File: src/rtl/pc_ctrl.sv
// pc_ctrl: program-counter sequencer (IDLE/FETCH/HOLD); next PC priority is ret > call > load > increment.
// Define PC_CTRL_CALL_STACK_EN to add a 2-entry return-address stack; ports are identical either way.
module pc_ctrl #(
    parameter int                    DATA_WIDTH   = 4,
    parameter logic [DATA_WIDTH-1:0] RESET_VECTOR = '0
) (
    input  logic                  clk_in,
    input  logic                  rst_n_in,
    input  logic                  stall_in,
    input  logic                  fetch_ack_in,
    input  logic                  load_in,
    input  logic                  call_in,
    input  logic                  ret_in,
    input  logic [DATA_WIDTH-1:0] target_in,
    output logic [DATA_WIDTH-1:0] pc_out,
    output logic [DATA_WIDTH-1:0] pc_inc_out,
    output logic                  fetch_req_out,
    output logic [1:0]            state_out
);

    typedef enum logic [1:0] {
        ST_IDLE  = 2'd0,
        ST_FETCH = 2'd1,
        ST_HOLD  = 2'd2
    } state_t;

    state_t                r_state;
    logic [DATA_WIDTH-1:0] r_pc;
    logic                  r_fetch_req;
    logic [DATA_WIDTH-1:0] w_pc_inc;
    logic [DATA_WIDTH-1:0] w_next_pc;

`ifdef PC_CTRL_CALL_STACK_EN
    // Entry 0 is the most recent return address.
    logic [DATA_WIDTH-1:0] r_stk [2];
    logic [1:0]            r_stk_cnt;
`else
    logic                  w_unused_ret;
    assign w_unused_ret = ret_in;
`endif

    assign w_pc_inc = r_pc + 1'b1;

    always_comb begin
        w_next_pc = w_pc_inc;
`ifdef PC_CTRL_CALL_STACK_EN
        if (ret_in) begin
            w_next_pc = (r_stk_cnt == 2'd0) ? RESET_VECTOR : r_stk[0];
        end else if (call_in || load_in) begin
            w_next_pc = target_in;
        end
`else
        if (call_in || load_in) begin
            w_next_pc = target_in;
        end
`endif
    end

    // Handshake: fetch_req_out is valid, fetch_ack_in is ready; the address transfers on a
    // cycle where both are 1, and the PC advances on that edge. A raised stall withdraws valid.
    always_ff @(posedge clk_in) begin
        if (!rst_n_in) begin
            r_state     <= ST_IDLE;
            r_pc        <= RESET_VECTOR;
            r_fetch_req <= 1'b0;
`ifdef PC_CTRL_CALL_STACK_EN
            r_stk[0]    <= '0;
            r_stk[1]    <= '0;
            r_stk_cnt   <= 2'd0;
`endif
        end else begin
            case (r_state)
                ST_IDLE: begin
                    r_state     <= stall_in ? ST_HOLD : ST_FETCH;
                    r_fetch_req <= !stall_in;
                end
                ST_FETCH: begin
                    if (fetch_ack_in) begin
                        r_pc <= w_next_pc;
`ifdef PC_CTRL_CALL_STACK_EN
                        if (ret_in) begin
                            if (r_stk_cnt != 2'd0) begin
                                r_stk[0]  <= r_stk[1];
                                r_stk_cnt <= r_stk_cnt - 2'd1;
                            end
                        end else if (call_in) begin
                            r_stk[1] <= r_stk[0];
                            r_stk[0] <= w_pc_inc;
                            if (r_stk_cnt != 2'd2) begin
                                r_stk_cnt <= r_stk_cnt + 2'd1;
                            end
                        end
`endif
                    end
                    if (stall_in) begin
                        r_state     <= ST_HOLD;
                        r_fetch_req <= 1'b0;
                    end
                end
                ST_HOLD: begin
                    if (!stall_in) begin
                        r_state     <= ST_FETCH;
                        r_fetch_req <= 1'b1;
                    end
                end
                default: begin
                    r_state     <= ST_IDLE;
                    r_fetch_req <= 1'b0;
                end
            endcase
        end
    end

    assign pc_out        = r_pc;
    assign pc_inc_out    = w_pc_inc;
    assign fetch_req_out = r_fetch_req;
    assign state_out     = r_state;

endmodule
File: config.mk
export PLATFORM = ihp-sg13g2
export DESIGN_NAME = pc_ctrl
export DESIGN_NICKNAME = d
export VERILOG_FILES = /design/src/rtl/pc_ctrl.sv
export SDC_FILE = /design/constraint.sdc
export NUM_CORES = 1
export LEC_CHECK = 0
export BUFFER_PORTS_ARGS = -buffer_cell sg13g2_buf_2
export CAP_MARGIN = 20
export CORE_AREA = 18 18 81 84
export CTS_CLUSTER_DIAMETER = 100
export DETAILED_ROUTE_END_ITERATION = 8
export DIE_AREA = 0 0 99 102
export PLACE_DENSITY = 0.43
export SLEW_MARGIN = 15
export SYNTH_ARGS = -nofsm -noshare
export SYNTH_HDL_FRONTEND = slang
export SYNTH_SLANG_ARGS = --single-unit
File: constraint.sdc
create_clock -name clk_in -period 0.8 [get_ports clk_in]
set_clock_uncertainty 0.1 [all_clocks]
set_input_delay 0.04 -clock clk_in [delete_from_list [all_inputs] [get_ports clk_in]]
set_output_delay 0.04 -clock clk_in [all_outputs]
set_load 0.05 [all_outputs]
==> results.env, run 1 <==
CTS.HTREE.LEVELS=1
INSERTION_DELAY_NS=0.15
VIOLATIONS='negative setup slack'
CTS_BUFFERS=3
SWITCHING_POWER_mW=0.152
DIE_WIDTH_MICRONS=99
CRITPATHARRIVALTIME_NS=0.78
FMAX_MHz=1090
SEQCELLAREA_SQ_UM=303
CLOCK-SINKS=6
WORST_MIN_DELAY_PATH_CLASS='primary input to register'
VDD.IR_DROP.WORST_uV=4200
CTS.CLK_SLEW.WORST_PATHS_NS=0.04
GROUTE.LAYER.METAL2.USAGE_PCT=5.17
ANTENNA_FOUND_INITIAL=0
CLOCKBUFFERDEPTH=2
POST-ROUTE-DRC-COUNT=0
FINAL_LAYOUT_SIZE_SUFFIX_GT1_SHARE_PCT=40.2
GR_USAGE_TOTAL_PCT=2.51
METAL4_CAPACITY_USAGE_DURING_GLOBAL_ROUTING_PCT=0
TIMING.HOLD.WORST.START='rst_n_in'
FIRST_GLOBAL_VIAS=479
COMBINATIONALPOWERSHARE_PCT=19.7
POST_DP_CELL_AREA_SQ_UM=971
GLOBAL_ROUTE.USAGE.METAL3_PCT=4.87
GRT_OVERFLOW=0
POST-PLACE-WS_NS=-0.0406
HOLD_END='pc_out[3]$_SDFFE_PN0P_'
BOUNDARYPINS=22
GRT_SETUP_UNREPAIRED='yes'
AVGROUTEDWIREPERCELL_MICRONS=18.1
POST-ROUTE-MIN-PERIOD_NS=0.915
CRITPATHLAUNCHTYPE='register'
CTS_TREE='built'
SYNTH_AREA_SQ_UM=651
FINALSETUPVIOLATIONS=7
GRT_FIRST_PASS_WIRELENGTH_MICRONS=2660
CORE_SQ_UM=4010
IO_BUFFERS=20
DRV_FANOUT=0
WORST_SLACK_NS=-0.115
SYNTH_COMB_AREA_LEADER='simple AND/OR/NAND/NOR gates'
HOLD_PATH_DEPTH=3
R2R.WORST_PATH.CELLS=5
FIN_SETUP_TNS_NS=-0.438
FF_TO_FF_SETUP_SLACK_NS=-0.09
SYNTH_XOR_XNOR_AREA_SHARE_PCT=6.69
SLEW_HEADROOM_PCT=94.5
WORST-SLEW-PIN-TRANSITION_NS=0.138
POWER.STATIC_LEAKAGE_nW=182
TAP_CELLS=0
VIAS_PER_CELL=4.30
MIN_PERIOD_OVER_PERIOD_PCT=114
POWER_REPORT.INTERNAL_TOTAL_mW=0.575
FIN_NETS=104
FIRSTDRTPASSITERS=2
DRTANTENNAVIOLNETS=0
ANTENNA_CELLS=0
SYNTH_COMPOUND_AREA_SHARE_PCT=14.2
MULTI_INPUT_AREA_SQ_UM=330
TIMING.CRITICAL_PATH.REQUIRED_NS=0.66
FIN_CELLS=92
CELLPOWERDENSITY_nW_PER_UM2=631
ROUTE.VIAS.TOTAL=396
PIN_COUNT_OF_THE_BIGGEST_NET_ENTERING_GLOBAL_ROUTING=8
SETUP.WORST_PATH.END_CLASS='output pin'
DRT-TOTAL-WL_MICRONS=1670
FILLER_CELLS_INSERTED=290
YS_FF_LATCH=6
SYNTH_CELL_TYPES=19
SWSHARE_PCT=20.9
PLACEMENT_ROWS=17
FLOORPLAN.INITIALDENSITY_PCT=16.2
OUTCOME='finished, violations left'
DP_CELLS=82
FINAL_AREA_SQ_UM=1150
LAYOUT.CELLS.MOST_COMMON_LIST='23 x buf_2, 15 x buf_1, 6 x a21oi_1, 6 x tiehi, 5 x dfrbpq_2'
R2R-END='pc_out[3]$_SDFFE_PN0P_'
YOSYS.AREA_SHARE.SIMPLE_PCT=24.2
POSTSYNTHAREAPERCELL_SQ_UM=14.8
SLEW_VIOL_FINAL=0
SEQUENTIALPOWERSHARE_PCT=58.5
SYN_INST=44
DETAILED_PLACE_HPWL_MICRONS=1360
CLOCK-ROOT-BUFFER='buf_2'
GRT-BUSIEST-LAYER='Metal2'
MAXCAPVIOLCOUNT=0
WORST_HOLD_SLACK_NS=0.0301
FP.DIEH_MICRONS=102
DRT_ITER0_DRC=18
SYNTH.MUX.AREA_FRACTION_PCT=2.79
HOLD_VIOL=0
MOST_FREQUENT_STANDARD_CELL_IN_THE_LAYOUT_EXCLUDING_FILL_AND_TAP_CELLS='buf_2'
CRIT-REG2REG-LAUNCH='pc_out[1]$_SDFFE_PN0P_'
FLOW.AREA_GROWTH_FROM_SYNTHESIS_PCT=76.9
GP_CONGESTION=0.499
POWER.CLOCK.FRACTION_PCT=21.9
PATH_CLASS='register to output pin'
SEQUENTIAL_FRACTION_OF_THE_SYNTHESIS_AREA_PCT=45.1
FP.DIEAREA_SQ_UM=10100
CRIT_PATH_MAX_FANOUT=3
YOSYSWARNINGS=1
## flip-flops by register name, indices dropped and copies added, names as in the netlist
| register | count |
|---|---|
| pc_out | 4 |
| state_out | 2 |
## logic make-up after synthesis
family                 after synthesis
AO/OA/AOI/OAI                       10
XOR/XNOR                             3
buffers and inverters                5
flip-flops                           6
multiplexers                         1
other                                1
AND/OR/NAND/NOR                     18
## area by class of cell
type / instances / share of cell area (%)
clock buffer: 4 / 2.99
inverter: 3 / 1.42
multi-input combinational: 32 / 28.7
sequential: 6 / 26.3
tie: 6 / 3.78
timing repair buffer: 41 / 36.9
## critical path, cell delays in order (launching register included)
cell	delay [ns]
dfrbpq_2	0.19
nand3_1	0.12
xnor2_1	0.14
buf_2	0.09
buf_8	0.09
## power groups by stage
| stage | Clock, mW | Combinational, mW | Sequential (mW) |
|---|---|---|---|
| final | 0.159 | 0.143 | 0.425 |
| after global routing | 0.187 | 0.155 | 0.425 |
| after CTS | 0.169 | 0.136 | 0.425 |
| after detailed placement | 0 | 0.120 | 0.431 |
| after global placement | 0 | 0.119 | 0.430 |
| after floorplan | 0 | 0.0507 | 0.451 |
## synth_stat cells
| master | n | area [sq um] |
|---|---|---|
| a21oi_1 | 6 | 54.4 |
| dfrbpq_1 | 6 | 294 |
| nor2b_1 | 4 | 36.3 |
| inv_1 | 3 | 16.3 |
| nand2_1 | 3 | 21.8 |
| o21ai_1 | 3 | 27.2 |
| and2_1 | 2 | 18.1 |
| nand3_1 | 2 | 18.1 |
| nor2_1 | 2 | 14.5 |
| nor3_1 | 2 | 18.1 |
| or2_1 | 2 | 18.1 |
| xnor2_1 | 2 | 29.0 |
| a22oi_1 | 1 | 10.8 |
| buf_1 | 1 | 7.26 |
| buf_4 | 1 | 14.5 |
| mux2_1 | 1 | 18.1 |
| nand3b_1 | 1 | 12.7 |
| tiehi | 1 | 7.26 |
| xor2_1 | 1 | 14.5 |
## layer usage
| layer | wire [microns] | vias up |
|---|---|---|
| Metal5 | 0 | - |
| Metal4 | 0 | 0 |
| Metal3 | 811 | 0 |
| Metal2 | 853 | 157 |
| Metal1 | - | 239 |
## worst max-delay path by stage
stage / start / endpoint / slack (ns) / cells after the start
finish: pc_out[1]$_SDFFE_PN0P_ / pc_inc_out[3] / -0.12 / 4
global route: pc_out[1]$_SDFFE_PN0P_ / pc_inc_out[3] / -0.17 / 4
CTS: pc_out[0]$_SDFFE_PN0P_ / pc_inc_out[3] / -0.11 / 4
detailed placement: pc_out[0]$_SDFFE_PN0P_ / pc_out[3]$_SDFFE_PN0P_ / -0.04 / 4
global placement: pc_out[0]$_SDFFE_PN0P_ / pc_out[3]$_SDFFE_PN0P_ / -0.05 / 4
floorplan: pc_out[1]$_SDFFE_PN0P_ / pc_out[3]$_SDFFE_PN0P_ / -0.38 / 4
## through the flow
| stage | total power [mW] | util [%] |
|---|---|---|
| final | 0.727 | 28.7 |
| after global routing | 0.767 | 28.7 |
| after CTS | 0.730 | 27.6 |
| after detailed placement | 0.550 | 24.2 |
| after global placement | 0.550 | 24.2 |
| after floorplan | 0.502 | - |
## what timing repair did
item,CTS,global route
pin swaps,2,5
setup endpoints to repair,7,9
cloned,0,0
setup buffers,3,2
hold endpoints to repair,3,0
hold buffers,2,0
resized for setup,8,8
No activity file was read; power rests on OpenSTA's default activity.
==> run 2, diff against run 1 <==
==> constraint.sdc (replaced) <==
create_clock -name clk_in -period 0.8 [get_ports clk_in]
set_clock_uncertainty 0.1 [all_clocks]
set_input_delay 0.08 -clock clk_in [delete_from_list [all_inputs] [get_ports clk_in]]
set_output_delay 0.08 -clock clk_in [all_outputs]
set_load 0.05 [all_outputs]
==> run 2 against run 1 <==
Effect of this change: the flow still finishes with violations (negative setup slack); sequential power about the same; critical path depth stayed put; clock power rose by 7%; first-iteration DRC count is 11% higher; non-clock buffer count shrank 1; utilization grew 2.5 points; largest cell class unchanged.
==> results.env, run 2 (synthesized netlist as in run 1, its figures left out) <==
CORE_SQ_UM=4010  # unchanged
SETUP.WORST_PATH.END_CLASS='output pin'
SWSHARE_PCT=21.8  # +0.91 points
FMAX_MHz=1050  # -4.3%
POWER.STATIC_LEAKAGE_nW=180  # -0.98%
DIE_WIDTH_MICRONS=99  # unchanged
FF_TO_FF_SETUP_SLACK_NS=-0.10  # about the same
OUTCOME='finished, violations left'
MIN_PERIOD_OVER_PERIOD_PCT=119  # +5.1 points
POST-ROUTE-MIN-PERIOD_NS=0.956  # +0.0409 ns
POWER_REPORT.INTERNAL_TOTAL_mW=0.598  # +4.1%
PLACEMENT_ROWS=17  # unchanged
DRTANTENNAVIOLNETS=0  # unchanged
CTS.CLK_SLEW.WORST_PATHS_NS=0.05  # about the same
CRITPATHARRIVALTIME_NS=0.78  # about the same
POST-LAYOUT-TOTAL-POWER_mW=0.766  # +5.3%
HOLD_VIOL=0  # unchanged
SLEW_VIOL_FINAL=0  # unchanged
FINALSETUPVIOLATIONS=8  # +1
R2R.WORST_PATH.CELLS=4  # -1
ANTENNA_CELLS=0  # unchanged
TAP_CELLS=0  # unchanged
HOLD_END='pc_out[0]$_SDFFE_PN0P_'
CHAIN_OF_CELLS_FORMING_THE_CRITICAL_PATH='buf_1 > buf_1 > xor2_1 > buf_8'
COMBINATIONALPOWERSHARE_PCT=22.2  # +2.5 points
IO_BUFFERS=20  # unchanged
CRITICAL-PATH-MAX-STAGE-DELAY_NS=0.20  # about the same
FP.DIEH_MICRONS=102  # unchanged
FP.DIEAREA_SQ_UM=10100  # unchanged
CTS_BUFFERS=3  # unchanged
CRITICAL-PATH-SLOWEST-CELL='dfrbpq_2'
WORST_SLACK_NS=-0.156  # -0.0409 ns
R2R-END='pc_out[3]$_SDFFE_PN0P_'
FLOW.AREA_GROWTH_FROM_SYNTHESIS_PCT=92.2
BOUNDARYPINS=22  # unchanged
POST_DP_CELL_AREA_SQ_UM=951  # -2.1%
AVGROUTEDWIREPERCELL_MICRONS=19.3  # +6.6%
PATH_CLASS='register to output pin'
POST-ROUTE-DRC-COUNT=0  # unchanged
VIOLATIONS='negative setup slack'
POST-PLACE-WS_NS=-0.0546  # -0.0140 ns
DR_WL_METAL3_MICRONS=828  # +2.1%
MAXCAPVIOLCOUNT=0  # unchanged
VDD.IR_DROP.WORST_uV=10200  # +140%
LARGEST_REGISTER_FF_COUNT=4  # unchanged
ROUTE.VIAS.TOTAL=413  # +4.3%
WORST-SLEW-PIN-TRANSITION_NS=0.162  # +0.0244 ns
DETAILED_PLACE_HPWL_MICRONS=1390  # +2.1%
MOST_FREQUENT_STANDARD_CELL_IN_THE_LAYOUT_EXCLUDING_FILL_AND_TAP_CELLS='buf_2'
LAYOUT.CELLS.MOST_COMMON_LIST='17 x buf_2, 13 x buf_1, 12 x buf_8'
GR_USAGE_TOTAL_PCT=2.70  # +0.19 points
HOLD_PATH_DEPTH=3  # unchanged
GRT_FIRST_PASS_WIRELENGTH_MICRONS=2820  # +5.9%
CRIT_PATH_MAX_FANOUT=4  # +1
VIAS_PER_CELL=4.54  # +5.4%
SEQUENTIALPOWERSHARE_PCT=55.6  # -2.9 points
DRT-TOTAL-WL_MICRONS=1760  # +5.4%
FINAL_LAYOUT_SIZE_SUFFIX_GT1_SHARE_PCT=41.8  # +1.5 points
CRIT-REG2REG-LAUNCH='pc_out[1]$_SDFFE_PN0P_'
METAL4_LENGTH_MICRONS=0  # unchanged
CTS.HTREE.LEVELS=1  # unchanged
FLOORPLAN.INITIALDENSITY_PCT=16.2  # unchanged
FIRSTDRTPASSITERS=2  # unchanged
CLOCKBUFFERDEPTH=2  # unchanged
GP_CONGESTION=0.512  # +2.5%
CELLPOWERDENSITY_nW_PER_UM2=612  # -3.1%
CTS_TREE='built'
DRT_ITER0_DRC=20  # +2
CLOCK-SINKS=6  # unchanged
DRV_FANOUT=0  # unchanged
FIN_NETS=103  # -0.96%
FIRST_GLOBAL_VIAS=475  # -0.84%
CRIT_BUF_INV=3  # +1
POWER.CLOCK.FRACTION_PCT=22.2  # +0.3 points
INSERTION_DELAY_NS=0.15  # about the same
SLEW_HEADROOM_PCT=93.5  # -0.97 points
CRITPATHLAUNCHTYPE='register'
ANTENNA_FOUND_INITIAL=0  # unchanged
TIMING.CRITICAL_PATH.REQUIRED_NS=0.62  # -0.04 ns
CRIT_FAMILY='buffers and inverters'
CRIT_PATH_FREQUENT_CELL='buf_1'
GRT_SETUP_UNREPAIRED='yes'
GRT_OVERFLOW=0  # unchanged
SWITCHING_POWER_mW=0.167  # +9.9%
WORST_MIN_DELAY_PATH_CLASS='primary input to register'
WL_METAL2_MICRONS=927  # +8.7%
CLOCK-ROOT-BUFFER='buf_2'
FINAL_AREA_SQ_UM=1250  # +8.7%
PIN_COUNT_OF_THE_BIGGEST_NET_ENTERING_GLOBAL_ROUTING=8  # unchanged
TIMING.HOLD.WORST.START='target_in[0]'
[run 2: cell types whose count changed in the layout (fill, tap and decap cells not counted), sizes merged]
| cell | change |
|---|---|
| dlygate4sd3 | -1 |
[run 2: layout make-up]
| class | count | area, sq um |
|---|---|---|
| multi-input cells | 32 | 325 |
| inverters | 3 | 18.1 |
| repair buffers | 40 | 528 |
| flip-flops and latches | 6 | 303 |
| fillers | 291 | 2760 |
| clock buffers | 4 | 34.5 |
| tie cells | 6 | 43.5 |
[run 2: per-layer routing]
metal	part of all wire, %	track usage, %	vias up
Metal3	47	4.98	0
Metal1	-	-	237
Metal2	53	5.88	176
Metal5	0	0	-
Metal4	0	0	0
[run 2: repair_timing]
action / CTS / global route
setup buffers: 3 / 4
setup endpoints to repair: 11 / 12
endpoints found under the hold margin: 2 / 0
resized for setup: 17 / 16
hold buffers: 1 / 0
pin swaps: 5 / 3
[run 2: worst max-delay path by stage]
stage,startpoint,end,slack (ns),cells past startpoint
2_1_floorplan,pc_out[1]$_SDFFE_PN0P_,pc_out[3]$_SDFFE_PN0P_,-0.38,4
3_3_place_gp,pc_out[0]$_SDFFE_PN0P_,pc_out[3]$_SDFFE_PN0P_,-0.05,4
3_5_place_dp,state_out[0]$_SDFFE_PN0P_,pc_out[2]$_SDFFE_PN0P_,-0.05,4
4_1_cts,pc_out[0]$_SDFFE_PN0P_,pc_inc_out[3],-0.15,3
5_1_grt,pc_out[0]$_SDFFE_PN0P_,pc_inc_out[1],-0.21,4
6_report,pc_out[0]$_SDFFE_PN0P_,pc_inc_out[1],-0.16,4
[run 2: power groups by stage]
stage,Combinational (mW),Sequential (mW),Clock (mW)
floorplan,0.0507,0.451,0
global route,0.184,0.425,0.198
finish,0.170,0.425,0.170
global placement,0.116,0.431,0
detailed placement,0.117,0.431,0
CTS,0.139,0.425,0.176
[run 2: worst reg2reg max path, delay by kind of cell, from the launching register on]
kind            cells  stage delay (ns)
xor+xnor            1             0.17
simple gates        1             0.11
compound gates      2             0.21
flops               1             0.20
[run 2: per-stage QoR]
stage / instances / hold WS, ns / utilization [%] / setup TNS [ns]
3_5_place_dp: 80 / 0.104 / 23.7 / -0.196
6_report: 91 / 0.0159 / 31.2 / -0.712
2_1_floorplan: 49 / 0.0327 / - / -0.986
3_3_place_gp: 80 / 0.0997 / 23.7 / -0.148
4_1_cts: 88 / 0.00720 / 28.0 / -0.690
5_1_grt: 91 / 0.00907 / 31.2 / -1.34
==> run 3, diff against run 2 <==
--- a/config.mk
+++ b/config.mk
@@ -7,11 +7,13 @@
 export LEC_CHECK = 0
 export BUFFER_PORTS_ARGS = -buffer_cell sg13g2_buf_2
 export CAP_MARGIN = 20
+export CELL_PAD_IN_SITES_DETAIL_PLACEMENT = 0
+export CELL_PAD_IN_SITES_GLOBAL_PLACEMENT = 2
 export CORE_AREA = 18 18 81 84
 export CTS_CLUSTER_DIAMETER = 100
 export DETAILED_ROUTE_END_ITERATION = 8
 export DIE_AREA = 0 0 99 102
-export PLACE_DENSITY = 0.43
+export PLACE_DENSITY = 0.61
 export SLEW_MARGIN = 15
 export SYNTH_ARGS = -nofsm -noshare
 export SYNTH_HDL_FRONTEND = slang
==> constraint.sdc (replaced) <==
create_clock -name clk_in -period 1.2 [get_ports clk_in]
set_clock_uncertainty 0.1 [all_clocks]
set_input_delay 0.12 -clock clk_in [delete_from_list [all_inputs] [get_ports clk_in]]
set_output_delay 0.12 -clock clk_in [all_outputs]
set_load 0.05 [all_outputs]
==> run 3 against run 2 <==
Effect of this change: the run now ends clean; critical path depth decreased by 1; clock power fell by 32%; routed wire length is 9.6% lower.
==> results.env, run 3 (synthesized netlist as in run 1, its figures left out) <==
PLACEMENT_ROWS=17  # unchanged
GRT_OVERFLOW=0  # unchanged
VDD.IR_DROP.WORST_uV=1630  # -84%
CTS_TREE='built'
CTS.CLK_SLEW.WORST_PATHS_NS=0.05  # about the same
DP_CELLS=67  # -16%
HOLD_VIOL=0  # unchanged
FINAL_LAYOUT_SIZE_SUFFIX_GT1_SHARE_PCT=36.1  # -5.6 points
DRTANTENNAVIOLNETS=0  # unchanged
AVGROUTEDWIREPERCELL_MICRONS=22.0  # +14%
POST-ROUTE-MIN-PERIOD_NS=1.04
CORE_SQ_UM=4010  # unchanged
SETUP.WORST_PATH.END_CLASS='output pin'
POST-ROUTE-DRC-COUNT=0  # unchanged
FMAX_MHz=962
GRT_SETUP_UNREPAIRED='no'
FLOORPLAN.INITIALDENSITY_PCT=16.2  # unchanged
ROUTE.VIAS.TOTAL=342  # -17%
DETAILED_PLACE_HPWL_MICRONS=1280  # -8.1%
CRITPATHLAUNCHTYPE='register'
CLOCK-SINKS=6  # unchanged
CRIT_PATH_MAX_FANOUT=8  # +4
SLEW_HEADROOM_PCT=89.9  # -3.6 points
GP_CONGESTION=0.515  # +0.57%
FIN_CELLS=72  # -21%
POSTCTSSETUPBUFFERS=0  # -3
FLOW.AREA_GROWTH_FROM_SYNTHESIS_PCT=38.7
IO_BUFFERS=20  # unchanged
PIN_COUNT_OF_THE_BIGGEST_NET_ENTERING_GLOBAL_ROUTING=9  # +1
TAP_CELLS=0  # unchanged
FIRST_GLOBAL_VIAS=403  # -15%
LAYOUT.CELLS.MOST_COMMON_LIST='23 x buf_2, 6 x a21oi_1, 6 x tiehi'
CELLPOWERDENSITY_nW_PER_UM2=520  # -15%
DRT-TOTAL-WL_MICRONS=1590  # -9.6%
GR_USAGE_TOTAL_PCT=2.51  # -0.19 points
ANTENNA_FOUND_INITIAL=0  # unchanged
DRT_ITER0_DRC=16  # -20%
WORST_HOLD_SLACK_NS=0.0448  # +0.0288 ns
BOUNDARYPINS=22  # unchanged
FIN_SETUP_TNS_NS=0  # +0.712 ns
FIRSTDRTPASSITERS=4  # +2
MAXCAPVIOLCOUNT=0  # unchanged
WORST_MIN_DELAY_PATH_CLASS='primary input to register'
FINALSETUPVIOLATIONS=0  # -8
CTS_BUFFERS=3  # unchanged
FP.DIEAREA_SQ_UM=10100  # unchanged
CTS.HTREE.LEVELS=1  # unchanged
CLOCKBUFFERDEPTH=2  # unchanged
VIAS_PER_CELL=4.75  # +4.7%
TIMING.CRITICAL_PATH.REQUIRED_NS=0.98  # +0.36 ns
WORST-SLEW-PIN-TRANSITION_NS=0.253  # +0.0909 ns
INSERTION_DELAY_NS=0.15  # about the same
FP.DIEH_MICRONS=102  # unchanged
POWER.STATIC_LEAKAGE_nW=195  # +8.3%
DIE_WIDTH_MICRONS=99  # unchanged
OUTCOME='completed'
CRITPATHARRIVALTIME_NS=0.82  # +0.04 ns
MIN_PERIOD_OVER_PERIOD_PCT=86.6
MOST_FREQUENT_STANDARD_CELL_IN_THE_LAYOUT_EXCLUDING_FILL_AND_TAP_CELLS='buf_2'
FILLER_CELLS_INSERTED=298  # +2.4%
DRV_FANOUT=0  # unchanged
LARGEST_REGISTER_FF_COUNT=4  # unchanged
GRT_FIRST_PASS_WIRELENGTH_MICRONS=2530  # -10%
FIN_NETS=84  # -18%
POST_CTS.RESIZED_INSTANCES=0  # -17
PATH_CLASS='register to output pin'
ANTENNA_CELLS=0  # unchanged
CLOCK-ROOT-BUFFER='buf_2'
SLEW_VIOL_FINAL=0  # unchanged
## run 3: cell count changes in the layout (fill, tap and decap cells not counted), moves of 2 or more
cell,before,now
buf_8,12,0
dfrbpq_1,1,3
dfrbpq_2,5,3
buf_2,17,23
buf_1,13,1
## run 3: stage by stage
step | worst slack [ns] | power [mW] | utilization, % | cell area (sq um)
after floorplan | 0.0111 | 0.333 | - | 693
after global placement | 0.238 | 0.357 | 21.3 | 853
after detailed placement | 0.203 | 0.357 | 21.3 | 853
after CTS | 0.138 | 0.472 | 22.5 | 904
after global routing | 0.0687 | 0.493 | 22.5 | 904
final | 0.161 | 0.470 | 22.5 | 904
## run 3: path summary, 6_finish.rpt
path / startpoint / end / slack, ns / cells after the start
worst max-delay path: pc_out[0]$_SDFFE_PN0P_ / pc_inc_out[3] / 0.16 / 3
worst min-delay path: target_in[0] / pc_out[0]$_SDFFE_PN0P_ / 0.04 / 3
worst max register to register: state_out[0]$_SDFFE_PN0P_ / pc_out[1]$_SDFFE_PN0P_ / 0.23 / 4
worst min register to register: pc_out[3]$_SDFFE_PN0P_ / pc_out[3]$_SDFFE_PN0P_ / 0.23 / 2
## run 3: layer usage
layer / wire (microns) / part of all wire, % / global-route usage (%)
Metal5: 0 / 0 / 0
Metal4: 0 / 0 / 0
Metal3: 890 / 56 / 4.72
Metal2: 697 / 44 / 5.36
## run 3: area by class of cell
| type | instances | area, sq um | share of cell area (%) |
|---|---|---|---|
| clock buffers | 4 | 34.5 | 3.82 |
| inverters | 3 | 16.3 | 1.81 |
| tie cells | 6 | 43.5 | 4.82 |
| multi-input cells | 32 | 312 | 34.5 |
| flip-flops and latches | 6 | 299 | 33.1 |
| repair buffers | 21 | 198 | 21.9 |
## run 3: critical path, stage by stage (launching register included)
cell,delay [ns]
dfrbpq_2,0.23
nand3_1,0.12
xnor2_1,0.13
buf_2,0.18
## run 3: timing repair
item	in CTS	in global routing
setup endpoints to repair	0	0
hold endpoints to repair	1	0
hold buffers	1	0
## run 3: report_power, final
group          internal (mW)  switching, mW
Sequential             0.279        0.00554
Clock                 0.0587         0.0564
Combinational         0.0269         0.0428
